## config.mk

```make
export PLATFORM = ihp-sg13g2
export DESIGN_NAME = ex_out_skid
export DESIGN_NICKNAME = d
export VERILOG_FILES = /design/src/rtl/ex_out_skid.sv
export SDC_FILE = /design/constraint.sdc
export NUM_CORES = 1
export LEC_CHECK = 0
export BUFFER_PORTS_ARGS = -buffer_cell sg13g2_buf_2
export CORE_ASPECT_RATIO = 0.9
export CORE_UTILIZATION = 25
export CTS_BUF_LIST = sg13g2_buf_8 sg13g2_buf_16
export CTS_CLUSTER_SIZE = 8
export DETAILED_ROUTE_END_ITERATION = 7
export MAX_ROUTING_LAYER = Metal4
export PLACE_DENSITY_LB_ADDON = 0.2
export SYNTH_ARGS = -nofsm -noshare
export SYNTH_HDL_FRONTEND = slang
export SYNTH_SLANG_ARGS = --single-unit
```

## constraint.sdc

```tcl
create_clock -name clk -period 1.9 [get_ports clk]
set_clock_uncertainty 0.15 [all_clocks]
set_input_delay 0.57 -clock clk [delete_from_list [all_inputs] [get_ports clk]]
set_output_delay 0.57 -clock clk [all_outputs]
set_load 0.01 [all_outputs]
```

## src/rtl/ex_out_skid.sv

```systemverilog
// Two-entry output buffer between EX and the memory stage: a head register that
// drives the downstream payload and a skid register that absorbs one stalled result.
module ex_out_skid #(
    parameter int DW = 64
) (
    input  logic          clk,
    input  logic          rst,
    input  logic          ex_valid,
    output logic          ex_ready,
    input  logic [DW-1:0] alu_data_rd,
    input  logic [DW-1:0] alu_data_mem_csr,
    input  logic [DW-1:0] au_addr_pc,
    input  logic          jmp_ok,
    input  logic [4:0]    rd_index,
    input  logic          rd_wr,
    input  logic          mem_op,
    input  logic          flush,
    output logic          m_valid,
    input  logic          m_ready,
    output logic [DW-1:0] m_rd_data,
    output logic [DW-1:0] m_mem_data,
    output logic [DW-1:0] m_addr,
    output logic [4:0]    m_rd_index,
    output logic          m_rd_wr,
    output logic          m_mem_op,
    output logic          redir_valid,
    output logic [DW-1:0] redir_pc
);

    typedef struct packed {
        logic [DW-1:0] rd_data;
        logic [DW-1:0] mem_data;
        logic [DW-1:0] addr;
        logic [4:0]    rd_index;
        logic          rd_wr;
        logic          mem_op;
    } entry_t;

    entry_t        in_e;
    entry_t        head;
    entry_t        skid;
    logic          head_v;
    logic          skid_v;
    logic          rdy;
    logic          redir_v;
    logic [DW-1:0] redir_addr;
    logic          accept;
    logic          xfer;

    assign in_e = '{rd_data:  alu_data_rd,
                    mem_data: alu_data_mem_csr,
                    addr:     au_addr_pc,
                    rd_index: rd_index,
                    rd_wr:    rd_wr,
                    mem_op:   mem_op};

    // ex_ready is registered so there is no timing path from m_ready back to EX;
    // skid only fills when head is stalled, so an accept never finds skid occupied.
    assign accept = ex_valid & rdy;
    assign xfer   = head_v & m_ready;

    always_ff @(posedge clk) begin
        if (rst) begin
            head       <= '0;
            skid       <= '0;
            head_v     <= 1'b0;
            skid_v     <= 1'b0;
            rdy        <= 1'b1;
            redir_v    <= 1'b0;
            redir_addr <= '0;
        end else if (flush) begin
            head_v  <= 1'b0;
            skid_v  <= 1'b0;
            rdy     <= 1'b1;
            redir_v <= 1'b0;
        end else begin
            redir_v <= accept & jmp_ok;
            if (accept && jmp_ok)
                redir_addr <= au_addr_pc;
            if (!head_v || xfer) begin
                if (skid_v) begin
                    head   <= skid;
                    head_v <= 1'b1;
                    skid_v <= 1'b0;
                    rdy    <= 1'b1;
                end else if (accept) begin
                    head   <= in_e;
                    head_v <= 1'b1;
                end else begin
                    head_v <= 1'b0;
                end
            end else if (accept) begin
                skid   <= in_e;
                skid_v <= 1'b1;
                rdy    <= 1'b0;
            end
        end
    end

    assign ex_ready    = rdy;
    assign m_valid     = head_v;
    assign m_rd_data   = head.rd_data;
    assign m_mem_data  = head.mem_data;
    assign m_addr      = head.addr;
    assign m_rd_index  = head.rd_index;
    assign m_rd_wr     = head.rd_wr;
    assign m_mem_op    = head.mem_op;
    assign redir_valid = redir_v;
    assign redir_pc    = redir_addr;

endmodule

```

==> results of run 1 <==
==> power by group <==
group | total [mW] | internal (mW) | switching (mW)
registers | 13.8 | 13.7 | 0.107
clock network | 9.54 | 6.27 | 3.26
logic | 1.76 | 0.911 | 0.844
total | 25.1 | 20.8 | 4.21
==> cells by family after synthesis <==
group	share of synthesized area
mux	0.184
simple gates	0.205
compound gates	0.0408
buf+inv	0.0677
flops	0.502
other cells	0.000160
==> per-layer routing <==
layer / global-route usage / wire [µm] / vias to the layer above
Metal3: 0.121 / 54800 / 19
Metal5: - / 0 / -
Metal4: 0 / 191 / 0
Metal2: 0.128 / 48900 / 7905
Metal1: - / - / 10100
==> final cells by class <==
class	instances	area, µm²	area share
clock buffers	82	3720	0.0645
tie cells	466	3380	0.0587
multi-input cells	1733	19600	0.340
repair buffers	828	8120	0.141
flip-flops and latches	466	22800	0.396
inverters	1	5.44	0.0000944
==> worst min-delay path, cell delays in order, from the launching register on <==
cell and delay (ps):
sg13g2_dfrbpq_1 180, sg13g2_nand2b_1 70, sg13g2_nor3_1 50
==> path summary, 6_finish.rpt <==
path / endpoint / slack, ps / cells past startpoint / startpoint
setup / recovery: skid[191] / 400 / 8 / rst
hold / removal: skid_v / 180 / 2 / m_valid
setup reg to reg: m_mem_data[54] / 420 / 7 / skid_v
hold reg to reg: skid_v / 180 / 2 / m_valid
==> cell usage after synthesis <==
library cell     instances
sg13g2_nor2b_1         661
sg13g2_dfrbpq_1        466
sg13g2_mux2_1          462
sg13g2_a21oi_1         200
sg13g2_nand2_1         200
sg13g2_nand2b_1        200
sg13g2_buf_2            68
sg13g2_buf_1            50
sg13g2_buf_8            28
sg13g2_buf_4            27
sg13g2_buf_16           23
sg13g2_a21o_1            2
sg13g2_a21oi_2           1
sg13g2_and4_1            1
sg13g2_inv_1             1
sg13g2_nand4_1           1
sg13g2_nor2_1            1
sg13g2_nor2b_2           1
sg13g2_nor3_1            1
sg13g2_or2_1             1
sg13g2_or3_1             1
sg13g2_tiehi             1
==> registers in the layout (all words and copies together), names as in the netlist <==
signal and cells:
ex_ready 1, m_valid 1, m_mem_op 1, m_mem_data 64, skid 199, redir_pc 64, m_addr 64, m_rd_wr 1
m_rd_data 64, m_rd_index 5, redir_valid 1, skid_v 1
==> through the flow <==
step                hold WS [ps]  instances
global route                 208       3576
detailed placement           175       3494
CTS                          185       3576
global placement             179       3491
floorplan                    173       2862
finish                       182       3576
==> out/summary.md, run 1 <==
* **outcome** finished, violations left
* **failing checks** fanout limit
* **post-CTS setup buffer count** 0
* **delay of the slowest cell on the worst path** 170 ps
* **required time of the worst setup path** 1970 ps
* **maximum level of the CTS H-tree** 4
* **clock buffer depth** 3
* **DRC violation total after the first TritonRoute iteration** 531
* **maximum clock rate** 667 MHz
* **number of global-route vias before repair** 20,400
* **RSZ-0062 raised after global routing** false
* **Power per Cell Area** 435 nW/µm²
* **per-instance average area after synthesis** 19.0 µm²
* **cell at the slowest stage of the critical path** sg13g2_buf_1
* **max-slew violation total from the final report** 0
* **Max IR drop VDD** 5.75 mV
* **share of the core filled with cells** 0.320
* **routed wirelength normalized by instance count** 29.1 µm
* **synth unique cells** 22
* **worst slack after detailed placement** -0.703 ps
* **horizontal die dimension** 485 µm
* **global route overflow** 0
* **post-synthesis register bit count** 466
* **global-route wire length before repair** 152,000 µm
* **Port Buffers** 470
* **part of the Yosys area used for sequential elements** 0.502
* **endpoint type of the worst setup path** flip-flop
* **total non-filler cell area in the finished layout** 57,600 µm²
* **count of hold buffers inserted by post-cts repair** 0
* **Static Leak** 7970 nW
* **initial antenna violation count** 0
* **Crit path arrival time** 1570 ps
* **Syn Inst Count** 2,397
* **number of max-fanout violations in the final report** 1
* **CP Class** input pin to flip-flop
* **largest net degree at the start of global routing** 17
* **cell area after technology mapping** 45,500 µm²
* **boundary pin count** 471
* **total design power** 25.1 mW
* **initial standard-cell utilization of the core** 0.253
* **first-pass detailed-route iteration total** 4
* **most prevalent standard cell on the critical path** sg13g2_buf_8
* **total of fill cells in the finished design** 11,900
* **Routability Congestion** 0.678
* **commonest non-fill, non-tap cell in the layout** sg13g2_nor2b_1
* **cell area reported after detailed placement** 53,900 µm²
* **total of endpoints with negative setup slack in the final report** 0
* **Ys Warns** 1
* **Cell Chain, Critical Path** buf_2 > buf_8 > buf_8 > buf_8 > buf_1 > buf_1 > nor2b_1 > mux2_1
* **clock latency reported for the late side of the worst-skew pair** 340 ps
* **leading area contributor after synthesis** sg13g2_dfrbpq_1
* **normalized max-slew margin** 0.922
* **number of sinks driven by the clock tree** 466
* **Final WS setup** 400 ps
* **CP Max Fanout** 8
* **cell family contributing the most delay on the critical path** buffers and inverters
* **number of gates resized after CTS** 0
* **commonest non-fill, non-tap cells in the layout** sg13g2_nor2b_1 (661), sg13g2_buf_2 (532), sg13g2_dfrbpq_1 (466), sg13g2_tiehi (466), sg13g2_mux2_1 (462)
* **diode count** 0
* **area overhead of the layout relative to synthesis** 26.7%
* **TritonCTS Buffers** 76
* **Area contributors post-synth** sg13g2_dfrbpq_1 (50%), sg13g2_mux2_1 (18%), sg13g2_nor2b_1 (13%)
* **Tightest Pin Transition** 197 ps
* **post-DR vias/cell** 5.05
* **worst min path class** flip-flop to flip-flop
* **Post-layout nets** 3,777
* **Routed Wire Length** 104,000 µm
* **number of nets still failing antenna checks after routing** 0
* **startpoint type of the worst setup path** input pin
* **CTS clock-pin slew for the worst setup and hold paths** 30 ps
* **fraction of layout instances using a drive strength above 1** 0.195
* **Final Hold Vio Count** 0
* **share of the clock period used by the worst path** 0.789
* **CP Buf/Inv Count** 6
* **Total Neg Setup Slack** 0 ps
* **portion of synthesized cell area occupied by the leading cell type** 0.502
* **Placement Rows** 106
* **residual DRC count** 0
* **HPWL after detailed placement** 84,000 µm
* **area inside the core boundary** 180,000 µm²
* **die height** 440 µm
* **TritonCTS clock tree** done
* **count of max-cap constraint violations** 0
* **via count** 18,000
* **area of the die** 213,000 µm²
* **tapcell count** 0
* **clock root buffer** sg13g2_buf_16
* **min cycle time layout** 1500 ps
* **global router's overall resource usage** 0.0860
Power figures use the tool's default switching activity.
==> inputs of run 2 (changes only) <==
Clock period 1.9 ns to 1.25 ns, I/O delays scaled along.
==> run 2 against run 1 <==
Compared with the run above: the flow finishes with violations (fanout limit, setup timing); hold slack lost 52 ps; design area grew 17%; final cell count grew 9.1%; critical path depth grew 5; clock-buffer cell count is the same; global-route usage grew 0.34 points; wire length grew 4.7%; non-clock buffer count grew 325; sequential share of layout area shrank 5.3 points; sequential power grew 52%; critical path type is now flip-flop to flip-flop.
==> out/summary.md, run 2 (synthesized netlist as in run 1, its figures left out) <==
* **outcome** finished, violations left
* **failing checks** fanout limit, setup timing
* **Comb power frac** 0.094
* **HPWL after detailed placement** 85,200 µm
* **commonest non-fill, non-tap cells in the layout** sg13g2_nor2b_1 (661), sg13g2_tiehi (466), sg13g2_mux2_1 (462)
* **initial standard-cell utilization of the core** 0.253
* **max-slew violation total from the final report** 0
* **Non-Filler Instances** 3,901
* **global router's overall resource usage** 0.0894
* **commonest non-fill, non-tap cell in the layout** sg13g2_nor2b_1
* **Placement Rows** 106
* **CP Max Fanout** 2
* **Max IR drop VDD** 9.75 mV
* **post-DR vias/cell** 4.90
* **area overhead of the layout relative to synthesis** 48.2%
* **maximum level of the CTS H-tree** 4
* **Power per Cell Area** 582 nW/µm²
* **required time of the worst setup path** 1310 ps
* **startpoint type of the worst setup path** flip-flop
* **RSZ-0062 raised after global routing** true
* **CTS clock-pin slew for the worst setup and hold paths** 30 ps
* **initial antenna violation count** 0
* **Port Buffers** 470
* **CP Class** flip-flop to flip-flop
* **tapcell count** 0
* **number of nets still failing antenna checks after routing** 0
* **min cycle time layout** 1390 ps
* **Final Hold Vio Count** 0
* **first-pass detailed-route iteration total** 4
* **endpoint type of the worst setup path** flip-flop
* **Placed Cells** 3,565
* **routed wirelength normalized by instance count** 27.9 µm
* **count of max-cap constraint violations** 0
* **register bank with the most flops** skid
* **diode count** 0
* **worst min path class** input pin to flip-flop
* **maximum clock rate** 720 MHz
* **Crit path arrival time** 1450 ps
* **normalized max-slew margin** 0.927
* **via count** 19,100
* **horizontal die dimension** 485 µm
* **Routed Wire Length** 109,000 µm
* **switching fraction of total power** 0.169
* **number of sinks driven by the clock tree** 466
* **share of the core filled with cells** 0.375
* **Post-layout nets** 4,102
* **switching component of the power** 6.62 mW
* **area of the die** 213,000 µm²
* **global-route wire length before repair** 159,000 µm
* **share of the clock period used by the worst path** 1.11
* **Tightest Pin Transition** 184 ps
* **area inside the core boundary** 180,000 µm²
* **boundary pin count** 471
* **clock root buffer** sg13g2_buf_16
* **cell area reported after detailed placement** 56,000 µm²
* **residual DRC count** 0
* **Static Leak** 7630 nW
* **global route overflow** 0
* **Final WS setup** -140 ps
* **total of endpoints with negative setup slack in the final report** 390
* **number of max-fanout violations in the final report** 1
* **total non-filler cell area in the finished layout** 67,400 µm²
* **internal power** 32.6 mW
* **DRC violation total after the first TritonRoute iteration** 627
* **fraction of layout instances using a drive strength above 1** 0.261
* **clock latency reported for the late side of the worst-skew pair** 350 ps
* **part of the power in registers** 0.536
* **area of the multi-input gates** 19,600 µm²
* **flip-flop count of the largest register after layout** 199
* **number of global-route vias before repair** 21,400
* **Routability Congestion** 0.700
* **TritonCTS clock tree** done
* **die height** 440 µm
* **Clk network pwr share** 0.370
* **clock buffer depth** 3
* **TritonCTS Buffers** 76
* **flip-flop and latch area** 23,100 µm²
* **total of fill cells in the finished design** 11,200
* **largest net degree at the start of global routing** 17
[run 2: cell count changes in the layout (fill, tap and decap cells not counted), sizes merged]
cell	delta
dlygate4sd3	+68
buf	+257
[run 2: metal layers]
layer	up-vias	wire, µm	track usage	part of all wire
Metal5	-	0	-	0
Metal3	59	56300	0.125	0.52
Metal2	8270	51800	0.134	0.48
Metal4	0	711	0.000619	0.0065
Metal1	10800	-	-	-
[run 2: power by group through the flow]
stage	clock (mW)	sequential [mW]	combinational, mW
after floorplan	0	21.1	1.56
after global placement	0	21.1	2.90
after detailed placement	0	21.1	2.90
after CTS	14.8	21.0	3.42
after global routing	15.5	21.1	4.03
final	14.5	21.0	3.70
[run 2: critical path: stages (launching register included)]
cell             delay [ps]
sg13g2_dfrbpq_1         180
sg13g2_nor2b_2          110
sg13g2_buf_1             80
sg13g2_buf_1             70
sg13g2_buf_2             70
sg13g2_buf_2             70
sg13g2_buf_1             70
sg13g2_buf_1             60
sg13g2_buf_1             70
sg13g2_buf_1             60
sg13g2_buf_1             60
sg13g2_buf_1             80
sg13g2_nand2_2           50
sg13g2_a21o_1           110
[run 2: worst paths after layout]
kind / depth (start not counted) / to / startpoint / slack (ps)
setup / recovery: 13 / ex_ready / m_valid / -140
hold / removal: 3 / skid_v / m_ready / 130
setup reg to reg: 13 / ex_ready / m_valid / -140
hold reg to reg: 2 / skid[142] / skid[142] / 230
[run 2: final cells by class]
class,count,area share
clock buffers,82,0.0552
tie cells,466,0.0502
flip-flops and latches,466,0.343
repair buffers,1153,0.261
inverters,1,0.0000807
multi-input cells,1733,0.290
[run 2: metrics by stage]
stage	hold slack, ps	power (mW)	setup slack [ps]	TNS [ps]
2_1_floorplan	173	22.7	-38.7	-6320
3_3_place_gp	221	24.0	-398	-138600
3_5_place_dp	221	24.0	-507	-145980
4_1_cts	3.51	39.2	-153	-42370
5_1_grt	1.27	40.6	-204	-73600
6_report	130	39.3	-140	-34100
[run 2: repair_timing]
item / CTS / global route
gates resized for setup: 313 / 223
endpoints found under the setup margin: 507 / 664
pin swaps: 2 / 3
setup buffers: 130 / 65
cloned: 0 / 0
hold buffers: 45 / 23
endpoints found under the hold margin: 94 / 23
==> inputs of run 3 (changes only) <==
Settings changed: SETUP_SLACK_MARGIN set to 0.4, SLEW_MARGIN set to 30.
==> run 3 against run 2 <==
Compared with the run above: the run still ends with fanout limit, setup timing unresolved; sequential cell count unchanged; utilization up 0.37 points; global-route usage down 0.18 points; final cell count down 1.9%; wire length down 1.3%; worst setup slack better by 58 ps; maximum frequency up 4.3%; die area unchanged; sequential power about the same; clock-buffer cell count unchanged; design area up 1.0%.
==> out/summary.md, run 3 (synthesized netlist as in run 1, its figures left out) <==
* **share of the core filled with cells** 0.378
* **required time of the worst setup path** 1310 ps
* **Clk network pwr share** 0.368
* **delay of the slowest cell on the worst path** 260 ps
* **number of max-fanout violations in the final report** 1
* **HPWL after detailed placement** 83,700 µm
* **Routed Wire Length** 107,000 µm
* **Comb power frac** 0.096
* **Cell Chain, Critical Path** nor2b_2 > and4_2 > buf_16 > buf_8 > buf_16 > buf_16 > mux2_1
* **clock latency reported for the late side of the worst-skew pair** 330 ps
* **area inside the core boundary** 180,000 µm²
* **initial standard-cell utilization of the core** 0.253
* **Final WS setup** -82.0 ps
* **total non-filler cell area in the finished layout** 68,100 µm²
* **Power per Cell Area** 577 nW/µm²
* **residual DRC count** 0
* **DRC violation total after the first TritonRoute iteration** 568
* **commonest non-fill, non-tap cells in the layout** sg13g2_nor2b_1 (661), sg13g2_tiehi (466), sg13g2_mux2_1 (462)
* **global router's overall resource usage** 0.0876
* **most prevalent standard cell on the critical path** sg13g2_buf_16
* **area of the die** 213,000 µm²
* **internal power** 32.7 mW
* **clock root buffer** sg13g2_buf_16
* **maximum level of the CTS H-tree** 4
* **worst min path class** input pin to flip-flop
* **post-DR vias/cell** 4.93
* **die height** 440 µm
* **TritonCTS clock tree** done
* **TritonCTS Buffers** 76
* **commonest non-fill, non-tap cell in the layout** sg13g2_nor2b_1
* **Static Leak** 7630 nW
* **first-pass detailed-route iteration total** 4
* **Max IR drop VDD** 11.1 mV
* **initial antenna violation count** 0
* **Crit path arrival time** 1400 ps
* **diode count** 0
* **min cycle time layout** 1330 ps
* **flip-flop count of the largest register after layout** 199
* **tapcell count** 0
* **total of fill cells in the finished design** 11,100
* **Placed Cells** 3,542
* **Placement Rows** 106
* **RSZ-0062 raised after global routing** true
* **max-slew violation total from the final report** 0
* **via count** 18,900
* **global route overflow** 0
* **maximum clock rate** 751 MHz
* **Port Buffers** 470
* **worst hold slack** 158 ps
* **global-route wire length before repair** 156,000 µm
* **failing checks** fanout limit, setup timing
* **switching component of the power** 6.59 mW
* **count of max-cap constraint violations** 0
* **CTS clock-pin slew for the worst setup and hold paths** 30 ps
* **total design power** 39.3 mW
* **Routability Congestion** 0.690
* **switching fraction of total power** 0.168
* **CP Max Fanout** 8
* **share of the clock period used by the worst path** 1.07
* **fraction of layout instances using a drive strength above 1** 0.306
* **area overhead of the layout relative to synthesis** 49.7%
* **cell area reported after detailed placement** 55,700 µm²
* **horizontal die dimension** 485 µm
* **endpoint type of the worst setup path** flip-flop
* **Post-layout nets** 4,026
* **Final Hold Vio Count** 0
* **number of nets still failing antenna checks after routing** 0
* **register bank with the most flops** skid
* **normalized max-slew margin** 0.908
* **boundary pin count** 471
* **CP Class** flip-flop to flip-flop
* **outcome** finished, violations left
* **routed wirelength normalized by instance count** 28.1 µm
* **clock buffer depth** 3
* **Non-Filler Instances** 3,825
* **total of endpoints with negative setup slack in the final report** 232
* **number of sinks driven by the clock tree** 466
* **number of global-route vias before repair** 20,900
* **Tightest Pin Transition** 231 ps
* **cell at the slowest stage of the critical path** sg13g2_and4_2
* **startpoint type of the worst setup path** flip-flop
* **part of the power in registers** 0.536
* **largest net degree at the start of global routing** 17
[run 3: changes by cell type in the layout (fill, tap and decap cells not counted), moves of 11 or more]
cell	delta
sg13g2_buf_8	+27
sg13g2_dlygate4sd3_1	-68
sg13g2_buf_1	-41
sg13g2_a21oi_2	+92
sg13g2_dfrbpq_2	+11
sg13g2_buf_2	-16
sg13g2_nand2_2	+11
sg13g2_dfrbpq_1	-11
sg13g2_nand2_1	-11
sg13g2_a21oi_1	-92
sg13g2_buf_16	+22
[run 3: area by class of cell]
cell class,instances,area (µm²),share of cell area
Tie cell,466,3380,0.0497
Clock buffer,82,3720,0.0546
Multi-Input combinational cell,1733,20100,0.296
Timing Repair Buffer,1077,17700,0.260
Inverter,1,18.1,0.000266
Sequential cell,466,23100,0.340
[run 3: worst max-delay path: cells and delay by family (launching register included)]
| kind | cells | cell delay, ps |
|---|---|---|
| simple gates | 2 | 390 |
| buf+inv | 4 | 340 |
| flops | 1 | 180 |
| mux | 1 | 150 |
[run 3: routing by layer]
metal / global-route usage / wire length (µm)
Metal2: 0.133 / 52500
Metal3: 0.121 / 54500
Metal4: 0.000193 / 351
Metal5: - / 0
[run 3: final timing paths]
| path | from | endpoint | slack, ps | cells after the start |
|---|---|---|---|---|
| worst max register to register | m_valid | skid[17] | -80 | 7 |
| worst min register to register | m_mem_data[27] | m_mem_data[27] | 230 | 2 |
| worst min-delay path | alu_data_mem_csr[31] | skid[102] | 160 | 3 |
| worst max-delay path | m_valid | skid[17] | -80 | 7 |
[run 3: timing repair]
action / in CTS / in global routing
setup buffers: 107 / 94
resized for setup: 397 / 340
pin swaps: 18 / 58
setup endpoints to repair: 732 / 732
hold buffers: 0 / 0
[run 3: through the flow]
stage / setup WS, ps / setup TNS [ps]
after detailed placement: -454 / -145600
after global placement: -424 / -138500
after floorplan: -38.7 / -11880
after global routing: -173 / -48300
final: -82.0 / -8040
after CTS: -61.2 / -8490
[run 3: power groups by stage]
stage          clock network [mW]  registers, mW  logic [mW]
5_1_grt                      15.4           21.1        4.08
2_1_floorplan                   0           21.1        1.67
3_5_place_dp                    0           21.1        2.88
4_1_cts                      14.7           21.0        3.46
6_report                     14.5           21.1        3.77
3_3_place_gp                    0           21.1        2.88
